File: config.mk
export PLATFORM = asap7
export DESIGN_NAME = booth_operand_recoder_flat
export DESIGN_NICKNAME = d
export VERILOG_FILES = /design/src/rtl/booth_operand_recoder_if.sv /design/src/rtl/booth_operand_recoder.sv /design/src/flat_wrapper.sv
export SDC_FILE = /design/constraint.sdc
export NUM_CORES = 1
export LEC_CHECK = 0
export ABC_CLOCK_PERIOD_IN_PS = 940
export BUFFER_PORTS_ARGS = -buffer_cell BUFx2_ASAP7_75t_R
export CORE_MARGIN = 2.5
export CORE_UTILIZATION = 35
export CORNER = BC
export CTS_CLUSTER_SIZE = 12
export DETAILED_ROUTE_END_ITERATION = 7
export PLACE_DENSITY = 0.65
export REMOVE_ABC_BUFFERS = 1
export SETUP_SLACK_MARGIN = 10.0
export SYNTH_ARGS = -nofsm -noshare
export SYNTH_HDL_FRONTEND = slang
export SYNTH_SLANG_ARGS = --single-unit
File: constraint.sdc
# times in ps, capacitances in fF
create_clock -name clk -period 940 [get_ports clk]
set_clock_uncertainty 15 [all_clocks]
set_input_delay 188 -clock clk [delete_from_list [all_inputs] [get_ports clk]]
set_output_delay 188 -clock clk [all_outputs]
set_load 1 [all_outputs]
File: src/rtl/booth_operand_recoder_if.sv
// Operand and issue signals between a sparse-PE operand source and the Booth recoder.
// The master modport drives operands and pe_ready; the slave modport is the recoder.
interface booth_operand_recoder_if;
    logic       in_valid;
    logic       in_ready;
    logic [7:0] in_data;
    logic       pe_ready;
    logic [7:0] en_multiplicand;
    logic [3:0] sign_en_multiplicand;
    logic       encode_valid;
    logic [2:0] nz_count;
    logic       skip_valid;
    logic       busy;

    modport master (
        output in_valid,
        output in_data,
        output pe_ready,
        input  in_ready,
        input  en_multiplicand,
        input  sign_en_multiplicand,
        input  encode_valid,
        input  nz_count,
        input  skip_valid,
        input  busy
    );

    modport slave (
        input  in_valid,
        input  in_data,
        input  pe_ready,
        output in_ready,
        output en_multiplicand,
        output sign_en_multiplicand,
        output encode_valid,
        output nz_count,
        output skip_valid,
        output busy
    );
endinterface

File: src/rtl/booth_operand_recoder.sv
// Operand FIFO plus radix-4 Booth recoder that issues one operand per nonzero-digit slot.
// Define ZERO_SKIP_EN to retire all-zero operands with a skip_valid strobe instead of an issue.
module booth_operand_recoder #(
    parameter int unsigned DEPTH  = 4,
    parameter int unsigned DATA_W = 8
) (
    input  logic                         clk,
    input  logic                         rst,
    input  logic                         flush,
    booth_operand_recoder_if.slave       bus
);
    localparam int unsigned AW = $clog2(DEPTH);

    if (DATA_W != 8) begin : g_bad_width
        $error("booth_operand_recoder: DATA_W must be 8");
    end
    if (DEPTH < 2 || (DEPTH & (DEPTH - 1)) != 0) begin : g_bad_depth
        $error("booth_operand_recoder: DEPTH must be a power of 2, at least 2");
    end

    logic [DATA_W-1:0] mem [DEPTH];
    logic [AW:0]       wptr_q, rptr_q;
    logic [2:0]        slot_q;
    logic [7:0]        en_q;
    logic [3:0]        sign_q;
    logic [2:0]        nz_q;
    logic              enc_valid_q;

    logic       empty, full, push, issue, enc_issue, skip_issue;
    logic [7:0] head;
    logic [8:0] head_ext;
    logic [2:0] trip;
    logic [1:0] mag;
    logic       neg;
    logic [7:0] rec_en;
    logic [3:0] rec_sign;
    logic [2:0] rec_nz;

    assign empty = (wptr_q == rptr_q);
    assign full  = (wptr_q[AW] != rptr_q[AW]) && (wptr_q[AW-1:0] == rptr_q[AW-1:0]);
    assign push  = bus.in_valid && !full;
    assign issue = !empty && (slot_q == 3'd0) && bus.pe_ready;
    assign head  = mem[rptr_q[AW-1:0]];

    // head_ext[0] stands in for x[-1] = 0, so digit i sees bits {x[2i+1], x[2i], x[2i-1]}.
    assign head_ext = {head, 1'b0};

    always_comb begin
        rec_en   = '0;
        rec_sign = '0;
        rec_nz   = '0;
        trip     = '0;
        mag      = '0;
        neg      = 1'b0;
        for (int i = 0; i < 4; i++) begin
            trip = head_ext[2*i+2 -: 3];
            case (trip)
                3'b001, 3'b010: begin mag = 2'b01; neg = 1'b0; end
                3'b011:         begin mag = 2'b10; neg = 1'b0; end
                3'b100:         begin mag = 2'b10; neg = 1'b1; end
                3'b101, 3'b110: begin mag = 2'b01; neg = 1'b1; end
                default:        begin mag = 2'b00; neg = 1'b0; end
            endcase
            rec_en[2*i +: 2] = mag;
            rec_sign[i]      = neg;
            rec_nz           = rec_nz + {2'b00, |mag};
        end
    end

`ifdef ZERO_SKIP_EN
    assign enc_issue  = issue && (rec_nz != 3'd0);
    assign skip_issue = issue && (rec_nz == 3'd0);
`else
    assign enc_issue  = issue;
    assign skip_issue = 1'b0;
`endif

    always_ff @(posedge clk) begin
        if (push) begin
            mem[wptr_q[AW-1:0]] <= bus.in_data;
        end
    end

    always_ff @(posedge clk or posedge rst) begin
        if (rst) begin
            wptr_q      <= '0;
            rptr_q      <= '0;
            slot_q      <= '0;
            en_q        <= '0;
            sign_q      <= '0;
            nz_q        <= '0;
            enc_valid_q <= 1'b0;
        end else if (flush) begin
            wptr_q      <= '0;
            rptr_q      <= '0;
            slot_q      <= '0;
            en_q        <= '0;
            sign_q      <= '0;
            nz_q        <= '0;
            enc_valid_q <= 1'b0;
        end else begin
            if (push) begin
                wptr_q <= wptr_q + 1'b1;
            end
            if (issue) begin
                rptr_q <= rptr_q + 1'b1;
            end
            enc_valid_q <= enc_issue;
            if (enc_issue) begin
                en_q   <= rec_en;
                sign_q <= rec_sign;
                nz_q   <= rec_nz;
                // Slot lasts max(nz,1) cycles; a zero operand still takes one.
                slot_q <= (rec_nz == 3'd0) ? 3'd0 : rec_nz - 3'd1;
            end else if (slot_q != 3'd0) begin
                slot_q <= slot_q - 3'd1;
            end
        end
    end

`ifdef ZERO_SKIP_EN
    logic skip_q;

    always_ff @(posedge clk or posedge rst) begin
        if (rst) begin
            skip_q <= 1'b0;
        end else if (flush) begin
            skip_q <= 1'b0;
        end else begin
            skip_q <= skip_issue;
        end
    end

    assign bus.skip_valid = skip_q;
`else
    assign bus.skip_valid = skip_issue;
`endif

    assign bus.in_ready             = !full;
    assign bus.en_multiplicand      = en_q;
    assign bus.sign_en_multiplicand = sign_q;
    assign bus.nz_count             = nz_q;
    assign bus.encode_valid         = enc_valid_q;
    assign bus.busy                 = !empty || (slot_q != 3'd0);
endmodule

File: src/flat_wrapper.sv
// flat-port wrapper written by rule: the top's interface ports become plain ports
module booth_operand_recoder_flat 
#(
    parameter int unsigned DEPTH  = 4,
    parameter int unsigned DATA_W = 8
)
  (clk, rst, flush, bus_in_valid, bus_in_data, bus_pe_ready, bus_in_ready, bus_en_multiplicand, bus_sign_en_multiplicand, bus_encode_valid, bus_nz_count, bus_skip_valid, bus_busy);
  booth_operand_recoder_if bus_i ();
  input  logic clk;
  input  logic rst;
  input  logic flush;
  input wire logic [$bits(bus_i.in_valid)-1:0] bus_in_valid;
  input wire logic [$bits(bus_i.in_data)-1:0] bus_in_data;
  input wire logic [$bits(bus_i.pe_ready)-1:0] bus_pe_ready;
  output wire logic [$bits(bus_i.in_ready)-1:0] bus_in_ready;
  output wire logic [$bits(bus_i.en_multiplicand)-1:0] bus_en_multiplicand;
  output wire logic [$bits(bus_i.sign_en_multiplicand)-1:0] bus_sign_en_multiplicand;
  output wire logic [$bits(bus_i.encode_valid)-1:0] bus_encode_valid;
  output wire logic [$bits(bus_i.nz_count)-1:0] bus_nz_count;
  output wire logic [$bits(bus_i.skip_valid)-1:0] bus_skip_valid;
  output wire logic [$bits(bus_i.busy)-1:0] bus_busy;
  assign bus_i.in_valid = bus_in_valid;
  assign bus_i.in_data = bus_in_data;
  assign bus_i.pe_ready = bus_pe_ready;
  assign bus_in_ready = bus_i.in_ready;
  assign bus_en_multiplicand = bus_i.en_multiplicand;
  assign bus_sign_en_multiplicand = bus_i.sign_en_multiplicand;
  assign bus_encode_valid = bus_i.encode_valid;
  assign bus_nz_count = bus_i.nz_count;
  assign bus_skip_valid = bus_i.skip_valid;
  assign bus_busy = bus_i.busy;
  booth_operand_recoder #(.DEPTH(DEPTH), .DATA_W(DATA_W)) u_core (.clk(clk), .rst(rst), .flush(flush), .bus(bus_i));
endmodule
; ---- Word level (Yosys, flattened, before mapping)
; Memories as Yosys holds them, arrays and structs flattened.
; Cells that the tools add are included.
[word_totals]
ff_bits = 25
latchBits = 0
ram_bits = 32
romBits = 0
in_bits = 13
output_inout_bits = 19
word_cells = 92
mem_count = 1
[classes]
n_addsub = 7
mul = 0
div = 0
order_cmp = 0
eq_ne = 24
shift = 0
muxes = 25
bitwise_logic = 0
reduce_logical = 28
[mem_list]
columns = name, words, word_bits, rd, rd_clocked_by_memory_dff, write_ports, line_no
row1 = u_core.mem, 4, 8, 1, 0, 1, booth_operand_recoder.sv:21  ; logic [DATA_W-1:0] mem [DEPTH];
[op_table]
columns = op, count
row1 = $mux W3, 10
row2 = $eq A3 B3 Y1 const B, 9
row3 = $eq A3 B2 Y1 const B, 6
row4 = $reduce_or A2 Y1, 9
row5 = $mux W8, 2
row6 = $pmux W2 S2, 4
row7 = $reduce_or A4 Y1, 3
row8 = $eq A3 B1 Y1 const B, 3
row9 = $reduce_or A3 Y1, 3
row10 = $mux W4, 2
row11 = $mux W1, 7
row12 = $add A3 B1 Y3, 2
row13 = $add A3 B1 Y3 const B, 2
row14 = $logic_not A3 Y1, 2
row15 = $reduce_bool A3 Y1, 2
row16 = $sub A3 B1 Y3 const B, 2
row17 = $eq A2 B2 Y1 const B, 2
row18 = $logic_and A1 B1 Y1, 4
row19 = $reduce_bool A2 Y1, 2
row20 = $eq A3 B3 Y1, 1
row21 = $add A1 B1 Y2, 1
row22 = $eq A2 B1 Y1 const B, 1
row23 = $eq A2 B2 Y1, 1
row24 = $logic_not A1 Y1, 2
row25 = other kinds (2), 2

; ---- Logic depth before layout (Yosys ltp)
; An unclocked memory read counts as a cell.
[depth]
word_depth = 12
depth_mapped = 16
mapped_depth_nobuf = 13

; ---- Least setup slack after synthesis
; No wires, ideal clock.
[synth_timing]
path_kind = reg2reg
from = register u_core.rptr_q[1]
to = register u_core.slot_q[1]
setup_ps = 14.6
arrival_ps = 345.8
path_slack_ps = 564.6
path_stages_with_launch = 17
path_cell_list = DFFASRHQNx1 BUFx12f BUFx12f BUFx3 NAND2x1 OA211x2 AO21x1 INVx1 AND3x1 AO21x1 FAx1 INVx1 AND2x2 AND3x1 OA211x2 AO21x1 OA22x2
[synth_between]
elab_chain_cells = 12
elab_cells_between_ends = 50
[synth_lines]
columns = element, line_no
row1 = start: declaration, booth_operand_recoder.sv:22  ; logic [AW:0] wptr_q, rptr_q;
row2 = start signal: assignment, booth_operand_recoder.sv:106  ; rptr_q <= rptr_q + 1'b1;
row3 = $mem_v2 Z4 W8, --
row4 = "$eq A3 B1 Y1, or another cell as far along", booth_operand_recoder.sv:57  ; case (trip)
row5 = $reduce_or A4 Y1 (no line) or $reduce_or A2 Y1 (tied branches), --
row6 = $pmux W2 S2, booth_operand_recoder.sv:57
row7 = $reduce_or A2 Y1, booth_operand_recoder.sv:66  ; rec_nz = rec_nz + {2'b00, |mag};
row8 = $add A1 B1 Y2, booth_operand_recoder.sv:66
row9 = $add A3 B1 Y3 (2 in a row), booth_operand_recoder.sv:66
row10 = $sub A3 B1 Y3 or $logic_not A3 Y1 (tied branches), booth_operand_recoder.sv:114  ; slot_q <= (rec_nz == 3'd0) ? 3'd0 : rec_nz - 3'd1;
row11 = $mux W3, booth_operand_recoder.sv:114
row12 = $mux W3, booth_operand_recoder.sv:109  ; if (enc_issue) begin
row13 = $mux W3, booth_operand_recoder.sv:93  ; end else if (flush) begin
row14 = end signal: assignment, booth_operand_recoder.sv:114
row15 = end signal: assignment, booth_operand_recoder.sv:116  ; slot_q <= slot_q - 3'd1;
row16 = end: declaration, booth_operand_recoder.sv:23  ; logic [2:0] slot_q;
; Parallel ways exist; a longest one is shown, timed or not.
; A chain may end at the register's enable or synchronous reset.

; ---- Worst setup path after layout
[layout_timing]
from = register u_core.rptr_q[1]
to = output bus_in_ready
[layout_between]
elab_chain_cells = 3
[layout_lines]
columns = element, line_no
row1 = $eq A2 B2 Y1, booth_operand_recoder.sv:40  ; assign full = (wptr_q[AW] != rptr_q[AW]) && (wptr_q[AW-1:0] == rptr_q[AW-1:0]);
row2 = $logic_and A1 B1 Y1, booth_operand_recoder.sv:40
row3 = $logic_not A1 Y1, booth_operand_recoder.sv:139  ; assign bus.in_ready = !full;
row4 = end: declaration, flat_wrapper.sv:15  ; output wire logic [$bits(bus_i.in_ready)-1:0] bus_in_ready;
; No other way between the ends.

==> flow_metrics.py <==
metrics = {
    "cells_and_area": {
        "fillers": 624,
        "syn_to_final_growth_pct": 13.5,
        "antennaDiodeCount": 0,
        "finalNetCount": 378,
        "final_util": 0.408,
        "drive_gt1_frac": 0.301,
        "postLayoutCellArea_um2": 50.7,
    },
    "routing": {
        "wl_m2_um": 349,
        "first_pass_iters": 4,
        "drc": 0,
        "drt_first_iter_violations": 61,
        "wl_m3_um": 363,
        "drt-total-wl_um": 802,
        "wl_per_cell_um": 1.78,
        "viasPerCell": 6.18,
        "vias": 2787,
        "dr_wl_m4_um": 67,
        "antenna_left": 0,
    },
    "sta": {
        "setup_viol_count_final": 0,
        "finalCriticalPeriod_ps": 469,
        "drv_slew": 0,
        "final_hold_viol_count": 0,
        "fmax_ghz": 2.13,
        "final.setup.tns_ps": 0,
        "timing.final.crit_share": 0.499,
        "tightest_slew_ps": 180,
        "rsz0062_at_grt": "no",
        "relSlewSlack": 0.438,
    },
    "logic_synthesis": {
        "yosysMostFrequentCell": "NOR2x1",
        "yosysTopAreaCell": "DFFASRHQNx1",
        "yosys.area_share.xor_xnor": 0.0395,
        "synth_common_cells": "NOR2x1, AO21x1, INVx1, DFFHQNx1, DFFASRHQNx1",
        "async_flop_share": 0.439,
        "yosys_warnings": 1,
        "synth_fa_ha_area_frac": 0.00457,
        "ys_seq_area_frac": 0.421,
        "netlist_instances": 315,
        "avgSynthCellArea_um2": 0.142,
        "syn_area_um2": 44.7,
        "ys_types": 38,
        "synthFlopType": "DFFHQNx1",
        "synthSimpleGateAreaFrac": 0.196,
        "synth_seq_cells": 57,
        "synth_comb_area_leader": "compound AO/OA/AOI/OAI gates",
        "synth_top_area_share": 0.212,
        "ys_top_cells_by_area": "DFFASRHQNx1, DFFHQNx1, NOR2x1",
        "synth-compound-area-share": 0.253,
    },
    "worst_setup_path": {
        "r2r_cells": 12,
        "crit_path_end_kind": "output port",
        "crit_fanout": 29,
        "crit_arrival_ps": 266,
        "r2r_start": "u_core.rptr_q[1]$_DFFE_PP0P_",
        "r2r-end": "u_core.slot_q[1]$_DFFE_PP0P_",
        "path_class": "flip-flop to output port",
        "reg2reg_slack_ps": 497,
        "required_ps": 737,
        "crit_path_start_kind": "flip-flop",
    },
    "clocking": {
        "clkSlewWorstSetupHoldPaths_ps": 16,
        "clock_latency_ps": 46,
        "cts_resized": 0,
        "cts_tree": "built",
        "cts_inserted_buffers": 9,
        "post-cts-setup-buffers": 0,
        "cts_buffer_depth": 2,
        "cts_hold_buf": 0,
        "h-tree-depth": 3,
        "clock-sinks": 57,
        "clockRootBuffer": "BUFx4",
    },
    "hold_path": {
        "whs_path_depth": 1,
        "min_from": "u_core.bus.en_multiplicand[0]$_DFFE_PP0P_",
        "hold_class": "flip-flop to flip-flop",
        "holdPathEnd": "u_core.bus.en_multiplicand[0]$_DFFE_PP0P_",
    },
    "global_routing": {
        "grt_max_degree": 30,
        "overflow": 0,
        "grt_usage": 0.0373,
        "grt_pass1_vias": 2601,
        "grt_pass1_wl_mm": 1.30,
    },
    "floorplan": {
        "die_x_um": 16.3,
        "die-area_um2": 266,
        "io_pins": 32,
        "core_region_area_um2": 124,
        "start_util": 0.359,
        "row_count": 41,
        "die_h_um": 16.3,
    },
    "placed_design": {
        "io_buffer_count": 30,
        "gp_congestion": 0.525,
        "dp_hpwl_um": 622,
        "placed_area_um2": 48.3,
    },
    "pwr": {
        "clkPwrFrac": 0.262,
        "p_int_mw": 0.256,
        "power_density_mw_per_mm2": 7620,
        "power_frac_seq": 0.355,
        "p_sw_frac": 0.337,
        "p_leak_nw": 27.0,
        "combPwrFrac": 0.383,
        "peakVddDrop_uv": 2820,
        "p_switching_mw": 0.130,
    },
    "run": {
        "cap_violations": 0,
    },
    "status": {
        "status": "finished clean",
    },
}
-- flip-flops by register name (all words and copies together) (netlist names) --
name	cells
u_core.bus.en_multiplicand	8
u_core.mem	32
u_core.wptr_q	3
u_core.bus.sign_en_multiplicand	4
u_core.bus.encode_valid	1
u_core.bus.nz_count	3
u_core.rptr_q	3
u_core.slot_q	3
-- critical path, cell delays in order (launching register included) --
cell         delay, ps
DFFASRHQNx1        113
XOR2x2              52
OR3x1               33
BUFx2               20
-- through the flow --
step / power [mW] / setup slack (ps) / hold WS (ps) / instances
detailed placement: 0.288 / 503 / 24.2 / 435
global route: 0.400 / 462 / 25.5 / 451
finish: 0.387 / 471 / 23.9 / 451
global placement: 0.287 / 511 / 23.8 / 435
CTS: 0.388 / 469 / 24.4 / 451
floorplan: 0.266 / 530 / 22.3 / 323
-- power groups by stage --
stage	Combinational, mW	Sequential [mW]	Clock (mW)
after floorplan	0.128	0.137	0
after global placement	0.147	0.140	0
after detailed placement	0.148	0.140	0
after CTS	0.149	0.137	0.102
after global routing	0.156	0.139	0.105
final	0.148	0.137	0.101
-- layer usage --
| layer | part of all wire | up-vias | track usage |
|---|---|---|---|
| M1 | - | 1136 | - |
| M2 | 0.44 | 1511 | 0.0865 |
| M3 | 0.45 | 110 | 0.0674 |
| M4 | 0.084 | 30 | 0.0188 |
| M5 | 0.026 | 0 | 0.0105 |
| M6 | 0 | 0 | 0 |
| M7 | 0 | - | 0 |
-- how the worst max path moves through the flow --
stage          cells past startpoint  slack (ps)                          from                      endpoint
2_1_floorplan                     12         530  u_core.rptr_q[1]$_DFFE_PP0P_  u_core.slot_q[1]$_DFFE_PP0P_
3_3_place_gp                      12         511  u_core.rptr_q[1]$_DFFE_PP0P_  u_core.slot_q[1]$_DFFE_PP0P_
3_5_place_dp                      12         503  u_core.rptr_q[1]$_DFFE_PP0P_  u_core.slot_q[1]$_DFFE_PP0P_
4_1_cts                            3         469  u_core.rptr_q[1]$_DFFE_PP0P_                  bus_in_ready
5_1_grt                            3         462  u_core.rptr_q[1]$_DFFE_PP0P_                  bus_in_ready
6_report                           3         471  u_core.rptr_q[1]$_DFFE_PP0P_                  bus_in_ready
-- cell families after synthesis --
logic type               count (synthesis)
buffers and inverters                   55
adder cells (fa/ha/maj)                  1
XOR/XNOR                                11
AO/OA/AOI/OAI                           95
other                                    2
flip-flops                              57
AND/OR/NAND/NOR                         94
-- cell usage in the layout, fill, tap and decap left out, types with 3 or more instances in the layout --
| cell type | count |
|---|---|
| AND2x2 | 12 |
| XOR2x2 | 4 |
| OAI22x1 | 3 |
| OR4x1 | 3 |
| OA21x2 | 5 |
| BUFx4 | 9 |
| DFFASRHQNx1 | 25 |
| OA211x2 | 12 |
| OR2x2 | 4 |
| BUFx2 | 30 |
| OR3x1 | 5 |
| XNOR2x2 | 7 |
| AO211x2 | 6 |
| AND3x1 | 9 |
| AOI211x1 | 7 |
| AO32x1 | 13 |
| OAI21x1 | 3 |
| INVx1 | 36 |
| NAND2x1 | 15 |
| AO21x1 | 38 |
| DFFHQNx1 | 32 |
| TIEHIx1 | 25 |
| NOR2x1 | 40 |
| AND2x4 | 4 |
-- final cells by class --
| cell class | count | area (um^2) | share of cell area |
|---|---|---|---|
| repair buffers | 30 | 2.19 | 0.0431 |
| multi-input cells | 201 | 22.0 | 0.434 |
| clock buffers | 13 | 2.14 | 0.0423 |
| well taps | 82 | 2.39 | 0.0471 |
| flip-flops and latches | 57 | 18.8 | 0.371 |
| inverters | 39 | 1.76 | 0.0348 |
| clock inverters | 3 | 0.277 | 0.00546 |
| tie cells | 26 | 1.14 | 0.0224 |
(Power assumes the default switching activity.)
